--- src/rtl/omr_pkg.sv ---
// Shared types, state codes and width helpers for the streaming OMR grader.
package omr_pkg;

    localparam logic [1:0] LOAD_KEY = 2'd0;
    localparam logic [1:0] GRADE    = 2'd1;
    localparam logic [1:0] DONE     = 2'd2;

    typedef enum logic [1:0] {
        CORRECT,
        WRONG,
        BLANK
    } ans_class_e;

    localparam logic [31:0] BLANK_CODE = '0;

    function automatic int unsigned cnt_width(input int unsigned num_q);
        return $clog2(num_q + 1);
    endfunction

    // Never returns 0, so a POS_MARK of 0 still yields a legal port width.
    function automatic int unsigned score_width(input int unsigned num_q,
                                                input int unsigned pos_mark);
        int unsigned w;
        w = $clog2(num_q * pos_mark + 1);
        return (w == 0) ? 1 : w;
    endfunction

endpackage

--- src/rtl/omr_stream_grader_if.sv ---
// Key-load, answer-stream and result handshakes of the OMR grader.
interface omr_stream_grader_if #(
    parameter int unsigned OPT_W   = 4,
    parameter int unsigned CNT_W   = 4,
    parameter int unsigned SCORE_W = 4
);
    logic               key_reload;
    logic               key_valid;
    logic [OPT_W-1:0]   key_data;
    logic               key_ready;
    logic               key_loaded;
    logic               ans_valid;
    logic [OPT_W-1:0]   ans_data;
    logic               ans_ready;
    logic               res_valid;
    logic               res_ready;
    logic [SCORE_W-1:0] score;
    logic [CNT_W-1:0]   correct_cnt;
    logic [CNT_W-1:0]   wrong_cnt;
    logic [CNT_W-1:0]   blank_cnt;

    modport master (
        output key_reload, key_valid, key_data, ans_valid, ans_data, res_ready,
        input  key_ready, key_loaded, ans_ready, res_valid, score,
               correct_cnt, wrong_cnt, blank_cnt
    );

    modport slave (
        input  key_reload, key_valid, key_data, ans_valid, ans_data, res_ready,
        output key_ready, key_loaded, ans_ready, res_valid, score,
               correct_cnt, wrong_cnt, blank_cnt
    );
endinterface

--- src/rtl/omr_answer_classifier.sv ---
// Classifies one marked answer against its key entry; a zero key voids the question.
module omr_answer_classifier
    import omr_pkg::*;
#(
    parameter int unsigned OPT_W = 4
) (
    input  logic [OPT_W-1:0] key,
    input  logic [OPT_W-1:0] ans,
    output ans_class_e       ans_class
);

    always_comb begin
        if (key == OPT_W'(BLANK_CODE)) begin
            ans_class = CORRECT;
        end else if (ans == OPT_W'(BLANK_CODE)) begin
            ans_class = BLANK;
        end else if (ans == key) begin
            ans_class = CORRECT;
        end else begin
            ans_class = WRONG;
        end
    end

endmodule

--- src/rtl/omr_stream_grader.sv ---
// Streaming OMR grader: loads a key once, then grades sheets one answer per cycle
// and reports a clamped weighted score per sheet.
module omr_stream_grader
    import omr_pkg::*;
#(
    parameter int unsigned NUM_Q    = 10,
    parameter int unsigned OPT_W    = 4,
    parameter int unsigned POS_MARK = 1,
    parameter int unsigned NEG_MARK = 1,
    parameter int unsigned CNT_W    = cnt_width(NUM_Q),
    parameter int unsigned SCORE_W  = score_width(NUM_Q, POS_MARK)
) (
    input logic                clk,
    input logic                reset_n,
    omr_stream_grader_if.slave bus
);

    localparam int unsigned IDX_W  = (NUM_Q > 1) ? $clog2(NUM_Q) : 1;
    localparam int unsigned CALC_W = SCORE_W + CNT_W + $clog2(NEG_MARK + 1) + 1;
    localparam logic [IDX_W-1:0] LAST_IDX = IDX_W'(NUM_Q - 1);

    logic [1:0]         state_q, state_d;
    logic [IDX_W-1:0]   idx_q, idx_d;
    logic               key_loaded_q, key_loaded_d;
    logic               res_valid_q, res_valid_d;
    logic [SCORE_W-1:0] score_q, score_d;
    logic [CNT_W-1:0]   correct_q, correct_d;
    logic [CNT_W-1:0]   wrong_q, wrong_d;
    logic [CNT_W-1:0]   blank_q, blank_d;
    logic [OPT_W-1:0]   key_mem_q [NUM_Q];
    logic [CALC_W-1:0]  pos_sum, neg_sum;
    logic               key_xfer, ans_xfer;
    ans_class_e         ans_class;

    omr_answer_classifier #(
        .OPT_W(OPT_W)
    ) u_classifier (
        .key      (key_mem_q[idx_q]),
        .ans      (bus.ans_data),
        .ans_class(ans_class)
    );

    assign key_xfer = (state_q == LOAD_KEY) && bus.key_valid && !bus.key_reload;
    assign ans_xfer = (state_q == GRADE) && bus.ans_valid && !bus.key_reload;

    always_comb begin
        state_d      = state_q;
        idx_d        = idx_q;
        key_loaded_d = key_loaded_q;
        res_valid_d  = res_valid_q;
        score_d      = score_q;
        correct_d    = correct_q;
        wrong_d      = wrong_q;
        blank_d      = blank_q;

        if (bus.key_reload) begin
            state_d      = LOAD_KEY;
            idx_d        = '0;
            key_loaded_d = 1'b0;
            res_valid_d  = 1'b0;
            score_d      = '0;
            correct_d    = '0;
            wrong_d      = '0;
            blank_d      = '0;
        end else begin
            case (state_q)
                LOAD_KEY: begin
                    if (key_xfer) begin
                        if (idx_q == LAST_IDX) begin
                            idx_d        = '0;
                            key_loaded_d = 1'b1;
                            state_d      = GRADE;
                        end else begin
                            idx_d = idx_q + IDX_W'(1);
                        end
                    end
                end
                GRADE: begin
                    if (ans_xfer) begin
                        unique case (ans_class)
                            CORRECT: correct_d = correct_q + CNT_W'(1);
                            WRONG:   wrong_d   = wrong_q + CNT_W'(1);
                            BLANK:   blank_d   = blank_q + CNT_W'(1);
                            default: ;
                        endcase
                        if (idx_q == LAST_IDX) begin
                            idx_d       = '0;
                            state_d     = DONE;
                            res_valid_d = 1'b1;
                        end else begin
                            idx_d = idx_q + IDX_W'(1);
                        end
                    end
                end
                DONE: begin
                    if (bus.res_ready) begin
                        state_d     = GRADE;
                        res_valid_d = 1'b0;
                        score_d     = '0;
                        correct_d   = '0;
                        wrong_d     = '0;
                        blank_d     = '0;
                    end
                end
                default: state_d = LOAD_KEY;
            endcase
        end

        // Score is taken from the post-increment counts so it lands with res_valid.
        pos_sum = CALC_W'(correct_d) * CALC_W'(POS_MARK);
        neg_sum = CALC_W'(wrong_d) * CALC_W'(NEG_MARK);
        if (ans_xfer && (idx_q == LAST_IDX)) begin
            score_d = (pos_sum >= neg_sum) ? SCORE_W'(pos_sum - neg_sum) : '0;
        end
    end

    always_ff @(posedge clk) begin
        if (!reset_n) begin
            state_q      <= LOAD_KEY;
            idx_q        <= '0;
            key_loaded_q <= 1'b0;
            res_valid_q  <= 1'b0;
            score_q      <= '0;
            correct_q    <= '0;
            wrong_q      <= '0;
            blank_q      <= '0;
        end else begin
            state_q      <= state_d;
            idx_q        <= idx_d;
            key_loaded_q <= key_loaded_d;
            res_valid_q  <= res_valid_d;
            score_q      <= score_d;
            correct_q    <= correct_d;
            wrong_q      <= wrong_d;
            blank_q      <= blank_d;
        end
    end

    // Key storage survives reset; only the loaded flag is cleared.
    always_ff @(posedge clk) begin
        if (reset_n && key_xfer) begin
            key_mem_q[idx_q] <= bus.key_data;
        end
    end

    assign bus.key_ready   = (state_q == LOAD_KEY);
    assign bus.ans_ready   = (state_q == GRADE) && !bus.key_reload;
    assign bus.key_loaded  = key_loaded_q;
    assign bus.res_valid   = res_valid_q;
    assign bus.score       = score_q;
    assign bus.correct_cnt = correct_q;
    assign bus.wrong_cnt   = wrong_q;
    assign bus.blank_cnt   = blank_q;

endmodule
--- src/flat_wrapper.sv ---
// flat-port wrapper written by rule: the top's interface ports become plain ports
module omr_stream_grader_flat import omr_pkg::*;
#(
    parameter int unsigned NUM_Q    = 10,
    parameter int unsigned OPT_W    = 4,
    parameter int unsigned POS_MARK = 1,
    parameter int unsigned NEG_MARK = 1,
    parameter int unsigned CNT_W    = cnt_width(NUM_Q),
    parameter int unsigned SCORE_W  = score_width(NUM_Q, POS_MARK)
)
  (clk, reset_n, bus_key_reload, bus_key_valid, bus_key_data, bus_ans_valid, bus_ans_data, bus_res_ready, bus_key_ready, bus_key_loaded, bus_ans_ready, bus_res_valid, bus_score, bus_correct_cnt, bus_wrong_cnt, bus_blank_cnt);
  omr_stream_grader_if #(.OPT_W(OPT_W), .CNT_W(CNT_W), .SCORE_W(SCORE_W)) bus_i ();
  input logic clk;
  input logic reset_n;
  input wire logic [$bits(bus_i.key_reload)-1:0] bus_key_reload;
  input wire logic [$bits(bus_i.key_valid)-1:0] bus_key_valid;
  input wire logic [$bits(bus_i.key_data)-1:0] bus_key_data;
  input wire logic [$bits(bus_i.ans_valid)-1:0] bus_ans_valid;
  input wire logic [$bits(bus_i.ans_data)-1:0] bus_ans_data;
  input wire logic [$bits(bus_i.res_ready)-1:0] bus_res_ready;
  output wire logic [$bits(bus_i.key_ready)-1:0] bus_key_ready;
  output wire logic [$bits(bus_i.key_loaded)-1:0] bus_key_loaded;
  output wire logic [$bits(bus_i.ans_ready)-1:0] bus_ans_ready;
  output wire logic [$bits(bus_i.res_valid)-1:0] bus_res_valid;
  output wire logic [$bits(bus_i.score)-1:0] bus_score;
  output wire logic [$bits(bus_i.correct_cnt)-1:0] bus_correct_cnt;
  output wire logic [$bits(bus_i.wrong_cnt)-1:0] bus_wrong_cnt;
  output wire logic [$bits(bus_i.blank_cnt)-1:0] bus_blank_cnt;
  assign bus_i.key_reload = bus_key_reload;
  assign bus_i.key_valid = bus_key_valid;
  assign bus_i.key_data = bus_key_data;
  assign bus_i.ans_valid = bus_ans_valid;
  assign bus_i.ans_data = bus_ans_data;
  assign bus_i.res_ready = bus_res_ready;
  assign bus_key_ready = bus_i.key_ready;
  assign bus_key_loaded = bus_i.key_loaded;
  assign bus_ans_ready = bus_i.ans_ready;
  assign bus_res_valid = bus_i.res_valid;
  assign bus_score = bus_i.score;
  assign bus_correct_cnt = bus_i.correct_cnt;
  assign bus_wrong_cnt = bus_i.wrong_cnt;
  assign bus_blank_cnt = bus_i.blank_cnt;
  omr_stream_grader #(.NUM_Q(NUM_Q), .OPT_W(OPT_W), .POS_MARK(POS_MARK), .NEG_MARK(NEG_MARK), .CNT_W(CNT_W), .SCORE_W(SCORE_W)) u_core (.clk(clk), .reset_n(reset_n), .bus(bus_i));
endmodule
--- config.mk ---
export PLATFORM = ihp-sg13g2
export DESIGN_NAME = omr_stream_grader_flat
export DESIGN_NICKNAME = d
export VERILOG_FILES = /design/src/rtl/omr_pkg.sv /design/src/rtl/omr_stream_grader_if.sv /design/src/rtl/omr_answer_classifier.sv /design/src/rtl/omr_stream_grader.sv /design/src/flat_wrapper.sv
export SDC_FILE = /design/constraint.sdc
export NUM_CORES = 1
export LEC_CHECK = 0
export BUFFER_PORTS_ARGS = -buffer_cell sg13g2_buf_2
export CORE_ASPECT_RATIO = 1.5
export CORE_MARGIN = 24
export CORE_UTILIZATION = 54
export CTS_CLUSTER_DIAMETER = 100
export DETAILED_ROUTE_END_ITERATION = 12
export PLACE_DENSITY_LB_ADDON = 0.05
export REMOVE_ABC_BUFFERS = 1
export SLEW_MARGIN = 20
export SYNTH_ARGS = -nofsm -noshare
export SYNTH_HDL_FRONTEND = slang
export SYNTH_SLANG_ARGS = --single-unit
--- constraint.sdc ---
create_clock -name clk -period 2.05 [get_ports clk]
set_input_delay 0.205 -clock clk [delete_from_list [all_inputs] [get_ports clk]]
set_output_delay 0.205 -clock clk [all_outputs]
set_load 0.05 [all_outputs]
--- ihp-sg13g2_excerpts/config.mk ---
# From ihp-sg13g2/config.mk (excerpt)
# The design's config.mk overrides what is set with ?=.
export DONT_USE_CELLS += \
sg13g2_lgcp_1 \
sg13g2_sighold \
sg13g2_slgcp_1 \
sg13g2_dfrbp_2
export MIN_ROUTING_LAYER    ?= Metal2
export MAX_ROUTING_LAYER    ?= Metal5
--- ihp-sg13g2_excerpts/tech.lef ---
# From ihp-sg13g2/lef/sg13g2_tech.lef (excerpt)
LAYER Metal2
  TYPE ROUTING ;
  DIRECTION VERTICAL ;
  PITCH 0.48 ;
  WIDTH 0.20 ;
END Metal2
LAYER Metal3
  TYPE ROUTING ;
  DIRECTION HORIZONTAL ;
  PITCH 0.42 ;
  WIDTH 0.20 ;
END Metal3
LAYER Metal4
  TYPE ROUTING ;
  DIRECTION VERTICAL ;
  PITCH 0.48 ;
  WIDTH 0.20 ;
END Metal4
LAYER Metal5
  TYPE ROUTING ;
  DIRECTION HORIZONTAL ;
  PITCH 0.42 ;
  WIDTH 0.20 ;
END Metal5
# From ihp-sg13g2/lef/sg13g2_stdcell.lef (excerpt)
SITE CoreSite
  CLASS CORE ;
  SIZE 0.48 BY 3.78 ;
END CoreSite
--- ihp-sg13g2_excerpts/setRC.tcl ---
# From ihp-sg13g2/setRC.tcl (excerpt)
# kohm/um and pF/um, for estimates until the routed wires are extracted.
set_layer_rc -layer Metal2 -resistance 2.53519E-03 -capacitance 1.69121E-04
set_layer_rc -layer Metal3 -resistance 1.54329E-03 -capacitance 1.82832E-04
set_layer_rc -layer Metal4 -resistance 6.31424E-04 -capacitance 1.66454E-04
set_layer_rc -layer Metal5 -resistance 6.84051E-04 -capacitance 8.57431E-05
set_wire_rc -signal -resistance 2.07259E-03 -capacitance 1.73072E-04
set_wire_rc -clock -resistance 2.48603E-03 -capacitance 1.44812E-04
--- ihp-sg13g2_excerpts/cells.lib ---
/* Parts of the Liberty data used for synthesis and timing (excerpt, values as in the source). It
   holds, for a selection of cell families, the type with the most instances after synthesis of run
   1. It also covers part of the worst setup path after synthesis of run 1. Delay tables are given
   for some arcs of that path, cut to the rows and columns near its slews and loads. Other cells,
   attributes and tables are omitted. */
/* ihp-sg13g2/lib/sg13g2_stdcell_typ_1p20V_25C.lib */
library (sg13g2_stdcell_typ_1p20V_25C) {
  delay_model : table_lookup;
  capacitive_load_unit (1,pf);
  leakage_power_unit : "1pW";
  time_unit : "1ns";
  voltage_unit : "1V";
  nom_temperature : 25;
  nom_voltage : 1.2;
  operating_conditions (sg13g2_stdcell_typ_1p20V_25C) {
    process : 1;
    temperature : 25;
    voltage : 1.2;
  }
  lu_table_template (TIMING_DELAY_7x7ds1) {
    variable_1 : input_net_transition;
    variable_2 : total_output_net_capacitance;
  }
  cell (sg13g2_dfrbpq_1) {
    area : 48.9888;
    cell_leakage_power : 510.516;
    pin (Q) {
      direction : "output";
      function : "IQ";
      timing () {
        related_pin : "CLK";
        timing_sense : non_unate;
        timing_type : rising_edge;
        cell_rise (TIMING_DELAY_7x7ds1) {
          index_1 ("0.0186, 0.0966, 0.174");
          index_2 ("0.001, 0.0234");
          values ( \
            "0.156312, 0.221556", \
            "0.193883, 0.259702", \
            "0.219552, 0.28525" \
          );
        }
      }
    }
    pin (CLK) {
      direction : "input";
      capacitance : 0.00276968;
    }
    pin (D) {
      direction : "input";
      capacitance : 0.00141962;
    }
    pin (RESET_B) {
      direction : "input";
      capacitance : 0.00508666;
    }
    ff (IQ,IQN) {
      clear : "RESET_B'";
      clocked_on : "CLK";
      next_state : "D";
    }
  }
  cell (sg13g2_mux2_1) {
    area : 18.144;
    cell_leakage_power : 246.339;
    pin (X) {
      direction : "output";
      function : "(!S*A0)+(S*A1)";
    }
    pin (A0) {
      direction : "input";
      capacitance : 0.00278055;
    }
    pin (A1) {
      direction : "input";
      capacitance : 0.00288461;
    }
    pin (S) {
      direction : "input";
      capacitance : 0.00505031;
    }
  }
  cell (sg13g2_mux4_1) {
    area : 38.1024;
    pin (X) {
      direction : "output";
      function : "(A0*(!S0*!S1))+(A1*(S0*!S1))+(A2*(!S0*S1))+(A3*(S0*S1))";
      timing () {
        related_pin : "A1";
        timing_sense : positive_unate;
        timing_type : combinational;
        cell_fall (TIMING_DELAY_7x7ds1) {
          index_1 ("0.0186, 0.0966");
          index_2 ("0.001, 0.0234, 0.039");
          values ( \
            "0.161784, 0.241322, 0.280499", \
            "0.192336, 0.271941, 0.311543" \
          );
        }
      }
    }
    pin (A0) {
      direction : "input";
      capacitance : 0.0027824;
    }
    pin (A1) {
      direction : "input";
      capacitance : 0.00275974;
    }
    pin (A2) {
      direction : "input";
      capacitance : 0.00278105;
    }
    pin (A3) {
      direction : "input";
      capacitance : 0.00284281;
    }
    pin (S0) {
      direction : "input";
      capacitance : 0.00824878;
    }
    pin (S1) {
      direction : "input";
      capacitance : 0.00501805;
    }
  }
  cell (sg13g2_nand2_1) {
    area : 7.2576;
    cell_leakage_power : 81.2456;
    pin (Y) {
      direction : "output";
      function : "!(A*B)";
    }
    pin (A) {
      direction : "input";
      capacitance : 0.00288593;
    }
    pin (B) {
      direction : "input";
      capacitance : 0.00297812;
    }
  }
  cell (sg13g2_nand4_1) {
    area : 10.8864;
    pin (Y) {
      direction : "output";
      function : "!(A*B*C*D)";
      timing () {
        related_pin : "D";
        timing_sense : negative_unate;
        timing_type : combinational;
        cell_fall (TIMING_DELAY_7x7ds1) {
          index_1 ("0.0186, 0.0966, 0.174");
          index_2 ("0.001, 0.0234, 0.039");
          values ( \
            "0.0829563, 0.26089, 0.383439", \
            "0.108794, 0.289985, 0.412895", \
            "0.1265, 0.313436, 0.436884" \
          );
        }
      }
    }
    pin (A) {
      direction : "input";
      capacitance : 0.00287103;
    }
    pin (B) {
      direction : "input";
      capacitance : 0.00301034;
    }
    pin (C) {
      direction : "input";
      capacitance : 0.00302907;
    }
    pin (D) {
      direction : "input";
      capacitance : 0.00299934;
    }
  }
  cell (sg13g2_nor2_1) {
    area : 7.2576;
    cell_leakage_power : 82.9235;
    pin (Y) {
      direction : "output";
      function : "!(A+B)";
    }
    pin (A) {
      direction : "input";
      capacitance : 0.00304068;
    }
    pin (B) {
      direction : "input";
      capacitance : 0.00291906;
    }
  }
  cell (sg13g2_o21ai_1) {
    area : 9.072;
    cell_leakage_power : 126.64;
    pin (Y) {
      direction : "output";
      function : "!((A1+A2)*B1)";
      timing () {
        related_pin : "A1";
        timing_sense : negative_unate;
        timing_type : combinational;
        cell_rise (TIMING_DELAY_7x7ds1) {
          index_1 ("0.0186, 0.0966");
          index_2 ("0.001, 0.0234");
          values ( \
            "0.0668415, 0.223627", \
            "0.0953483, 0.256032" \
          );
        }
      }
    }
    pin (A1) {
      direction : "input";
      capacitance : 0.00337155;
    }
    pin (A2) {
      direction : "input";
      capacitance : 0.0033406;
    }
    pin (B1) {
      direction : "input";
      capacitance : 0.00320963;
    }
  }
}
* The excerpt's cells in the synthesized netlist of run 1
** Cells by type
- dfrbpq_1 :: count 68, area 3331.2 um^2
- mux2_1 :: count 59, area 1070.5 um^2
- nor2_1 :: count 40, area 290.3 um^2
- nand2_1 :: count 27, area 196.0 um^2
- o21ai_1 :: count 24, area 217.7 um^2
- mux4_1 :: count 5, area 190.5 um^2
- nand4_1 :: count 5, area 54.4 um^2
- types not in the excerpt (30) :: count 135, area 1556.7 um^2
- total :: count 363, area 6907.4 um^2

* Slew, load and delay along the worst setup path after synthesis of run 1
Ideal clock, no wire load.
** Launch
- Path kind :: register to register
- Clock arrival at the launching flip-flop :: 0.0000 ns
** Arcs
- dfrbpq_1 :: timing arc CLK to Q, transitions rise to rise, slew at the input 0.0000 ns, load 0.0173 pF, cell delay 0.1948 ns
- buf_16 :: timing arc A to X, transitions rise to rise, slew at the input 0.0798 ns, load 0.0377 pF, cell delay 0.0929 ns
- buf_16 :: timing arc A to X, transitions rise to rise, slew at the input 0.0261 ns, load 0.0604 pF, cell delay 0.0714 ns
- mux2_1 :: timing arc S to X, transitions rise to fall, slew at the input 0.0292 ns, load 0.0027 pF, cell delay 0.1482 ns
- mux4_1 :: timing arc A1 to X, transitions fall to fall, slew at the input 0.0346 ns, load 0.0107 pF, cell delay 0.2026 ns
- mux2_1 :: timing arc S to X, transitions fall to rise, slew at the input 0.0622 ns, load 0.0057 pF, cell delay 0.1486 ns
- nand4_1 :: timing arc D to Y, transitions rise to fall, slew at the input 0.0427 ns, load 0.0117 pF, cell delay 0.1763 ns
- nand4_1 :: timing arc C to Y, transitions fall to rise, slew at the input 0.1671 ns, load 0.0132 pF, cell delay 0.1318 ns
- mux2_1 :: timing arc S to X, transitions rise to fall, slew at the input 0.1008 ns, load 0.0047 pF, cell delay 0.1841 ns
- or2_1 :: timing arc B to X, transitions fall to fall, slew at the input 0.0456 ns, load 0.0036 pF, cell delay 0.1045 ns
- buf_4 :: timing arc A to X, transitions fall to fall, slew at the input 0.0300 ns, load 0.0178 pF, cell delay 0.0796 ns
- nor2_1 :: timing arc B to Y, transitions fall to rise, slew at the input 0.0290 ns, load 0.0093 pF, cell delay 0.0880 ns
- nor3_2 :: timing arc C to Y, transitions rise to fall, slew at the input 0.0984 ns, load 0.0033 pF, cell delay 0.0476 ns
- o21ai_1 :: timing arc A1 to Y, transitions fall to rise, slew at the input 0.0366 ns, load 0.0104 pF, cell delay 0.1395 ns
- o21ai_1 :: timing arc A1 to Y, transitions rise to fall, slew at the input 0.1398 ns, load 0.0014 pF, cell delay 0.0846 ns
** End of the path
- Arrival time :: 1.8947 ns
- Data required time :: 1.9240 ns
- Slack :: 0.0293 ns

==> flow_metrics.env, run 1 <==
export IMPL_wl_metal3_um=4520
export IMPL_final_antenna_net_count=0
export IMPL_clock_latency_ps=330
export IMPL_numCtsBuffers=17
export IMPL_wl_um=12900
export IMPL_metal2Wirelength_um=7680
export IMPL_drv_fanout=1
export IMPL_drc=0
export IMPL_cts_hold_buf=0
export IMPL_synthFlopType="dfrbpq_1"
export IMPL_pwr_share_seq=0.614
export IMPL_power_switching_uw=483
export IMPL_end_kind="flop"
export IMPL_p_int_mw=2.53
export IMPL_antenna_found_initial=0
export IMPL_syn_cell_area_um2=6910
export IMPL_min_path_type="input port to flop"
export IMPL_root_buffer="buf_4"
export IMPL_final_area_um2=8300
export IMPL_multi_input_area_um2=3260
export IMPL_ys_seq_area_frac=0.482
export IMPL_die_y_um=187
export IMPL_p_leak_nw=279
export IMPL_viasPerCell=5.82
export IMPL_switching_share=0.161
export IMPL_grt_pass1_wl_um=20100
export IMPL_rsz0062_at_grt="true"
export IMPL_routedWlPerCell_um=24.8
export IMPL_vdd_drop_max_mv=7.73
export IMPL_power_frac_clock=0.329
export IMPL_synth_cell_types=37
export IMPL_finalWorstSetupSlack_ps=-110
export IMPL_hold_violations=0
export IMPL_vias=3016
export IMPL_cp_slowest_cell="mux4_1"
export IMPL_first_pass_iters=4
export IMPL_fin_nets=522
export IMPL_cts_buffer_depth=2
export IMPL_cts_max_level=4
export IMPL_status="complete, but fails checks"
export IMPL_topRoutingLayerUsed="Metal5"
export IMPL_nWellTaps=0
export IMPL_antennaDiodeCount=0
export IMPL_dr_wl_metal4_um=648
export IMPL_violations="max-fanout violations, negative setup slack"
export IMPL_synthCells=363
export IMPL_finClkSkew_ps=2.69
export IMPL_fmax_mhz=463
export IMPL_synth_area_leader_cell="dfrbpq_1"
export IMPL_core_area_um2=12200
export IMPL_synth_top_area_frac=0.482
export IMPL_port_buffers=33
export IMPL_grt_overflow_total=0
export IMPL_yosys_top_cells_area="dfrbpq_1 48%, mux2_1 15%, nor2_1 4.2%, o21ai_1 3.2%, nand2_1 2.8%"
export IMPL_die_w_um=140
export IMPL_maxSlewViolCount=0
export IMPL_syn_area_per_cell_um2=19.0
export IMPL_crit_path_max_incr_delay_ps=230
export IMPL_yosysWarnings=1
export IMPL_crit_fanout=6
export IMPL_power_density_nw_per_um2=363
export IMPL_regArea_um2=3330
export IMPL_combPwrFrac=0.057
export IMPL_max_cap_violations=0
export IMPL_synth_seq_cells=68
export IMPL_relSlewSlack=0.873
export IMPL_setup_viol=4
export IMPL_crit_required_ps=2260
export IMPL_fin_crit_sh=1.05
export IMPL_place_hpwl_um=10300
export IMPL_cts_sinks=68
export IMPL_fp_row_count=35
export IMPL_finalWorstPathRequiredPeriod_ps=2160
export IMPL_layout_drive_gt1_share=0.154
export IMPL_tightest_slew_ps=319
export IMPL_final_util=0.681
export IMPL_cp_start_kind="flop"
export IMPL_drt_iter0_markers=224
export IMPL_clk_pin_slew_ps=30
export IMPL_start_util=0.567
export IMPL_crit_type="flop to flop"
export IMPL_grt_max_degree=17
export IMPL_place_congestion=0.505
export IMPL_io_pins=34
export IMPL_syn_to_final_growth_pct=20.1
export IMPL_die_area_um2=26200
export IMPL_cts_tree="built"
export IMPL_arrival_ps=2370
export IMPL_grt_pass1_vias=2928
export IMPL_num_fill_cells=627
export IMPL_crit_chain="buf_8 -> mux2_2 -> mux4_1 -> mux2_1 -> nand4_1 -> nand4_1 -> buf_2 -> mux2_1 -> or2_1 -> buf_2 -> nand3_1 -> o21ai_1 -> a221oi_1 -> o21ai_1"
export IMPL_place_area_um2=7730
export IMPL_track_usage=0.0714
## path summary, 6_finish.rpt
kind	from	to	slack, ps	depth (start not counted)
min reg2reg	u_core.bus.score[2]	u_core.bus.score[2]	280	2
max	flop	u_core.bus.score[2]	-110	14
min	reset_n	u_core.bus.wrong_cnt[1]	60	2
max reg2reg	flop	u_core.bus.score[2]	-110	14
## cell usage after synthesis (all sizes together), types with 7 or more instances
cell type,number
nor3,7
mux2,66
nor2,40
o21ai,24
dfrbpq,68
and2,9
xnor2,11
inv,15
a21oi,21
nand2,27
buf,18
nand2b,7
## cell type report
class | instances | share of cell area
clock buffer | 17 | 0.0472
clock inverter | 12 | 0.00787
inverter | 15 | 0.0101
multi-input combinational | 261 | 0.392
sequential | 68 | 0.402
tie | 68 | 0.0595
timing repair buffer | 77 | 0.0815
## critical path: cells and delay by family (launching register included)
kind,cells,cell delay [ps]
mux,4,730
simple gates,4,500
buf+inv,3,300
compound gates,3,290
flops,1,200
## logic make-up after synthesis
kind of cell,count (synthesis),synth area share
muxes,71,0.203
xor gates and xnor gates,14,0.0294
DFF,68,0.482
AOI/OAI and AO/OA,53,0.0764
buffers and inverters,33,0.0489
and+or+nand+nor,123,0.159
other,1,0.00105
## flip-flops by register name, indices dropped and copies added (netlist names), 2 cells and up, named ones only
register and cells:
u_core.state_q 2, u_core.idx_q 4, u_core.bus.score 4, u_core.bus.wrong_cnt 4, u_core.bus.blank_cnt 4, u_core.bus.correct_cnt 4
u_core.key_mem_q 40
## per-layer routing
metal	vias up	global-route usage
Metal4	2	0
Metal5	-	0
Metal3	100	0.0896
Metal1	1568	-
Metal2	1346	0.212
## metrics by stage
stage          worst slack [ps]  setup TNS, ps  std cells  total power [mW]  hold slack [ps]
3_5_place_dp               -175           -531        479              2.03              277
3_3_place_gp               -119           -355        479              2.03              272
4_1_cts                   -40.7           -119        509              3.03             54.4
6_report                   -110           -327        518              3.01             65.0
5_1_grt                    -239           -856        518              3.12             41.6
2_1_floorplan             -73.2           -220        412              1.98              264
## cell usage in the layout (no fill, tap or decap), drive strengths merged, types with 5 or more instances in the layout
cell type | netlist | layout
o21ai | 24 | 24
xnor2 | 11 | 11
nor4 | 5 | 5
nor2 | 40 | 40
mux4 | 5 | 5
buf | 18 | 94
a221oi | 5 | 5
nor3 | 7 | 7
a21oi | 21 | 21
inv | 15 | 27
dfrbpq | 68 | 68
nand2 | 27 | 27
tiehi | 1 | 68
nand2b | 7 | 7
nand3 | 5 | 5
and2 | 9 | 9
mux2 | 66 | 66
nand4 | 5 | 5
## repair_timing
action                     CTS  global route
setup endpoints to repair    4             4
resized for setup            8             2
pin swaps                   10            15
cloned                       0             0
setup buffers                1            10
## power by group through the flow
stage / clock network [mW] / logic (mW) / registers [mW]
after global placement: 0 / 0.165 / 1.87
final: 0.989 / 0.173 / 1.85
after detailed placement: 0 / 0.167 / 1.87
after floorplan: 0 / 0.114 / 1.86
after CTS: 1.02 / 0.168 / 1.85
after global routing: 1.08 / 0.191 / 1.85
Note: power is estimated with default switching activity, not from simulation.
==> run 2: changes to the inputs <==
--- a/config.mk
+++ b/config.mk
@@ -11,6 +11,7 @@
 export CORE_UTILIZATION = 54
 export CTS_CLUSTER_DIAMETER = 100
 export DETAILED_ROUTE_END_ITERATION = 12
+export GPL_TIMING_DRIVEN = 0
 export PLACE_DENSITY_LB_ADDON = 0.05
 export REMOVE_ABC_BUFFERS = 1
 export SLEW_MARGIN = 20
==> flow_metrics.env, run 2 (synthesized netlist as in run 1, its figures left out) <==
export IMPL_layout_drive_gt1_share=0.166
export IMPL_final_area_um2=8210
export IMPL_place_hpwl_um=9860
export IMPL_hold_violations=0
export IMPL_maxSlewViolCount=0
export IMPL_numCtsBuffers=17
export IMPL_port_buffers=33
export IMPL_drt_iter0_markers=181
export IMPL_finalWorstPathRequiredPeriod_ps=2280
export IMPL_nWellTaps=0
export IMPL_use_metal4=0.0108
export IMPL_die_y_um=187
export IMPL_grt_max_degree=17
export IMPL_cp_slowest_cell="dfrbpq_2"
export IMPL_crit_fanout=8
export IMPL_place_congestion=0.498
export IMPL_largest_register="u_core.key_mem_q"
export IMPL_fin_crit_sh=1.11
export IMPL_gr_usage_metal3=0.0858
export IMPL_grt_pass1_vias=2998
export IMPL_min_path_type="input port to flop"
export IMPL_cts_tree="built"
export IMPL_viasPerCell=5.76
export IMPL_relSlewSlack=0.767
export IMPL_p_int_mw=2.52
export IMPL_clock_latency_ps=330
export IMPL_start_util=0.567
export IMPL_power_density_nw_per_um2=367
export IMPL_io_pins=34
export IMPL_vias=2909
export IMPL_clk_pin_slew_ps=30
export IMPL_setup_tns_ps=-811
export IMPL_cp_start_kind="flop"
export IMPL_finClkSkew_ps=2.90
export IMPL_die_area_um2=26200
export IMPL_regArea_um2=3330
export IMPL_end_kind="flop"
export IMPL_pwr_share_seq=0.613
export IMPL_drc=0
export IMPL_grt_pass1_wl_um=20000
export IMPL_power_frac_clock=0.329
export IMPL_power_switching_uw=490
export IMPL_arrival_ps=2490
export IMPL_final_util=0.673
export IMPL_vdd_drop_max_mv=4.08
export IMPL_final_antenna_net_count=0
export IMPL_largest_reg_flops=40
export IMPL_die_w_um=140
export IMPL_status="complete, but fails checks"
export IMPL_crit_required_ps=2260
export IMPL_syn_to_final_growth_pct=18.8
export IMPL_final_cell_mix="68 x tiehi, 67 x dfrbpq_1, 58 x mux2_1"
export IMPL_p_leak_nw=293
export IMPL_root_buffer="buf_4"
export IMPL_num_fill_cells=583
export IMPL_routedWlPerCell_um=25.3
export IMPL_tightest_slew_ps=583
export IMPL_cts_max_level=4
export IMPL_first_pass_iters=4
export IMPL_finalWorstSetupSlack_ps=-234
export IMPL_multi_input_area_um2=3270
export IMPL_cts_buffer_depth=2
export IMPL_grt_overflow_total=0
export IMPL_fp_row_count=35
export IMPL_crit_path_max_incr_delay_ps=240
export IMPL_final_common_cell="tiehi"
export IMPL_combPwrFrac=0.058
export IMPL_cts_sinks=68
export IMPL_antennaDiodeCount=0
export IMPL_wl_um=12800
export IMPL_busiest_layer="Metal2"
export IMPL_antenna_found_initial=0
export IMPL_track_usage=0.0704
export IMPL_switching_share=0.162
export IMPL_drv_fanout=1
export IMPL_use_metal2=0.201
export IMPL_fmax_mhz=438
export IMPL_violations="max-fanout violations, negative setup slack"
export IMPL_place_area_um2=7520
export IMPL_fin_nets=509
export IMPL_setup_viol=4
export IMPL_rsz0062_at_grt="true"
export IMPL_max_cap_violations=0
export IMPL_crit_chain="buf_8 -> mux2_2 -> mux4_1 -> nor4_2 -> buf_2 -> a21oi_2 -> mux2_1 -> o21ai_1 -> nand3_1 -> a21oi_2 -> a221oi_1 -> a221oi_1 -> o21ai_1"
export IMPL_core_area_um2=12200
export IMPL_crit_type="flop to flop"
[run 2: worst paths after layout]
path              slack [ps]  cells past startpoint           startpoint                 endpoint
setup / recovery        -230                     13                 flop      u_core.bus.score[2]
setup reg to reg        -230                     13                 flop      u_core.bus.score[2]
hold reg to reg          280                      2  u_core.bus.score[2]      u_core.bus.score[2]
hold / removal            50                      2              reset_n  u_core.bus.wrong_cnt[1]
[run 2: what timing repair did]
item | 4_1_cts | 5_1_grt
setup buffers | 18 | 4
resized for setup | 11 | 6
hold buffers | 0 | 0
pin swaps | 15 | 8
endpoints found under the setup margin | 16 | 11
[run 2: through the flow]
step	hold slack [ps]	worst slack [ps]	std cells	power [mW]
floorplan	264	-73.2	412	1.98
CTS	44.3	-175	501	3.03
global placement	275	-606	445	2.02
global route	41.9	-368	505	3.11
finish	54.5	-234	505	3.01
detailed placement	276	-765	456	2.03
[run 2: area by class of cell]
type                    instances  share of cell area
tie cells                      68              0.0601
clock inverters                12             0.00796
inverters                      15              0.0102
flip-flops and latches         68               0.406
repair buffers                 64              0.0692
multi-input cells             261               0.399
clock buffers                  17              0.0478
[run 2: worst max-delay path, delay by kind of cell (launching register included)]
family | cells | cell delay [ps]
AOI/OAI and AO/OA | 6 | 780
buffers and inverters | 2 | 250
DFF | 1 | 240
muxes | 3 | 560
and+or+nand+nor | 2 | 340
[run 2: power by group through the flow]
stage	registers, mW	logic (mW)	clock network (mW)
detailed placement	1.87	0.161	0
global placement	1.86	0.154	0
global route	1.85	0.192	1.07
finish	1.85	0.174	0.993
floorplan	1.86	0.114	0
CTS	1.85	0.170	1.01
[run 2: layer usage]
layer | up-vias | part of all wire | wire length [µm]
Metal4 | 0 | 0.080 | 1020
Metal5 | - | 0 | 0
Metal2 | 1269 | 0.58 | 7440
Metal3 | 98 | 0.34 | 4330
Metal1 | 1542 | - | -
==> run 3: changes to the inputs <==
--- a/config.mk
+++ b/config.mk
@@ -8,7 +8,8 @@
 export BUFFER_PORTS_ARGS = -buffer_cell sg13g2_buf_2
 export CORE_ASPECT_RATIO = 1.5
 export CORE_MARGIN = 24
-export CORE_UTILIZATION = 54
+export CORE_UTILIZATION = 55
+export CTS_BUF_LIST = sg13g2_buf_8
 export CTS_CLUSTER_DIAMETER = 100
 export DETAILED_ROUTE_END_ITERATION = 12
 export GPL_TIMING_DRIVEN = 0
==> flow_metrics.env, run 3 (synthesized netlist as in run 1, its figures left out) <==
export IMPL_setup_tns_ps=-618
export IMPL_relSlewSlack=0.752
export IMPL_largest_register="u_core.key_mem_q"
export IMPL_drv_fanout=1
export IMPL_first_pass_iters=4
export IMPL_place_hpwl_um=9970
export IMPL_viasPerCell=6.05
export IMPL_antenna_found_initial=0
export IMPL_root_buffer="buf_8"
export IMPL_min_path_type="input port to flop"
export IMPL_clk_pin_slew_ps=30
export IMPL_drc=0
export IMPL_port_buffers=33
export IMPL_num_fill_cells=590
export IMPL_grt_overflow_total=0
export IMPL_finalWorstSetupSlack_ps=-179
export IMPL_antennaDiodeCount=0
export IMPL_finalWorstPathRequiredPeriod_ps=2230
export IMPL_die_w_um=140
export IMPL_fin_nets=504
export IMPL_vias=3023
export IMPL_setup_viol=4
export IMPL_wl_metal3_um=4640
export IMPL_finClkSkew_ps=7.97
export IMPL_crit_required_ps=2150
export IMPL_nWellTaps=0
export IMPL_max_cap_violations=0
export IMPL_die_area_um2=25800
export IMPL_start_util=0.572
export IMPL_grt_pass1_vias=3020
export IMPL_metal2Wirelength_um=7780
export IMPL_arrival_ps=2330
export IMPL_maxSlewViolCount=0
export IMPL_wl_um=12900
export IMPL_cp_start_kind="flop"
export IMPL_cts_buffer_depth=2
export IMPL_power_mw=3.03
export IMPL_layout_drive_gt1_share=0.168
export IMPL_topRoutingLayerUsed="Metal4"
export IMPL_violations="max-fanout violations, negative setup slack"
export IMPL_fp_row_count=35
export IMPL_cts_max_level=4
export IMPL_track_usage=0.0713
export IMPL_drt_iter0_markers=176
export IMPL_die_y_um=185
export IMPL_routedWlPerCell_um=25.8
export IMPL_clock_latency_ps=220
export IMPL_cts_sinks=68
export IMPL_io_pins=34
export IMPL_cts_tree="built"
export IMPL_power_density_nw_per_um2=369
export IMPL_fmax_mhz=449
export IMPL_place_congestion=0.506
export IMPL_status="complete, but fails checks"
export IMPL_syn_to_final_growth_pct=18.9
export IMPL_grt_pass1_wl_um=20300
export IMPL_p_leak_nw=285
export IMPL_rsz0062_at_grt="true"
export IMPL_crit_fanout=8
export IMPL_final_cell_mix="68 x tiehi, 67 x dfrbpq_1, 57 x mux2_1"
export IMPL_final_common_cell="tiehi"
export IMPL_final_antenna_net_count=0
export IMPL_fin_crit_sh=1.09
export IMPL_numCtsBuffers=17
export IMPL_grt_max_degree=17
export IMPL_dr_wl_metal4_um=480
export IMPL_end_kind="flop"
export IMPL_vdd_drop_max_mv=3.86
export IMPL_final_util=0.681
export IMPL_crit_type="flop to flop"
export IMPL_core_area_um2=12100
export IMPL_cts_hold_buf=0
export IMPL_hold_violations=0
export IMPL_tightest_slew_ps=623
export IMPL_largest_reg_flops=40
-- run 3: cell types whose count changed in the layout (fill, tap and decap cells not counted), sizes merged --
cell,previous run,this run
buf,81,76
-- run 3: final timing paths --
check / startpoint / to / slack, ps / depth (start not counted)
worst max-delay path: flop / u_core.bus.score[2] / -180 / 15
worst min-delay path: reset_n / u_core.bus.wrong_cnt[1] / 170 / 2
worst max register to register: flop / u_core.bus.score[2] / -180 / 15
worst min register to register: u_core.bus.score[2] / u_core.bus.score[2] / 290 / 2
-- run 3: worst max-delay path, stage by stage (launching register included) --
cell and delay [ps]:
dfrbpq_2 200, buf_8 100, mux2_2 180, mux4_1 260, mux2_1 190, nand4_1 120, buf_4 120, nand4_1 50
buf_4 110, mux2_1 170, or2_2 180, o21ai_1 110, o21ai_1 80, o21ai_1 50, buf_2 120, o21ai_1 70
-- run 3: metal layers --
| metal | vias up | track usage |
|---|---|---|
| Metal1 | 1535 | - |
| Metal2 | 1396 | 0.207 |
| Metal3 | 92 | 0.0905 |
| Metal4 | 0 | 0.00271 |
| Metal5 | - | 0 |
-- run 3: area by class of cell --
| cell class | count | area, µm² | area share |
|---|---|---|---|
| Clock buffer | 17 | 401 | 0.0488 |
| Clock inverter | 12 | 65.3 | 0.00795 |
| Inverter | 15 | 83.5 | 0.0102 |
| Multi-Input combinational cell | 261 | 3260 | 0.397 |
| Sequential cell | 68 | 3330 | 0.406 |
| Tie cell | 68 | 494 | 0.0601 |
| Timing Repair Buffer | 59 | 573 | 0.0698 |
-- run 3: power by group --
group | internal, mW | switching, mW
clock network | 0.620 | 0.384
logic | 0.0832 | 0.0913
registers | 1.84 | 0.0116
total | 2.54 | 0.487
-- run 3: timing repair --
action | 4_1_cts | 5_1_grt
setup endpoints to repair | 11 | 4
pin swaps | 11 | 7
setup buffers | 11 | 5
gates resized for setup | 15 | 2
-- run 3: stage by stage --
| stage | setup slack [ps] | instances | cell area (µm²) | hold slack, ps |
|---|---|---|---|---|
| after floorplan | -73.2 | 412 | 7140 | 264 |
| after global placement | -616 | 445 | 7440 | 273 |
| after detailed placement | -633 | 456 | 7520 | 278 |
| after CTS | -136 | 495 | 8130 | 158 |
| after global routing | -304 | 500 | 8210 | 151 |
| final | -179 | 500 | 8210 | 170 |
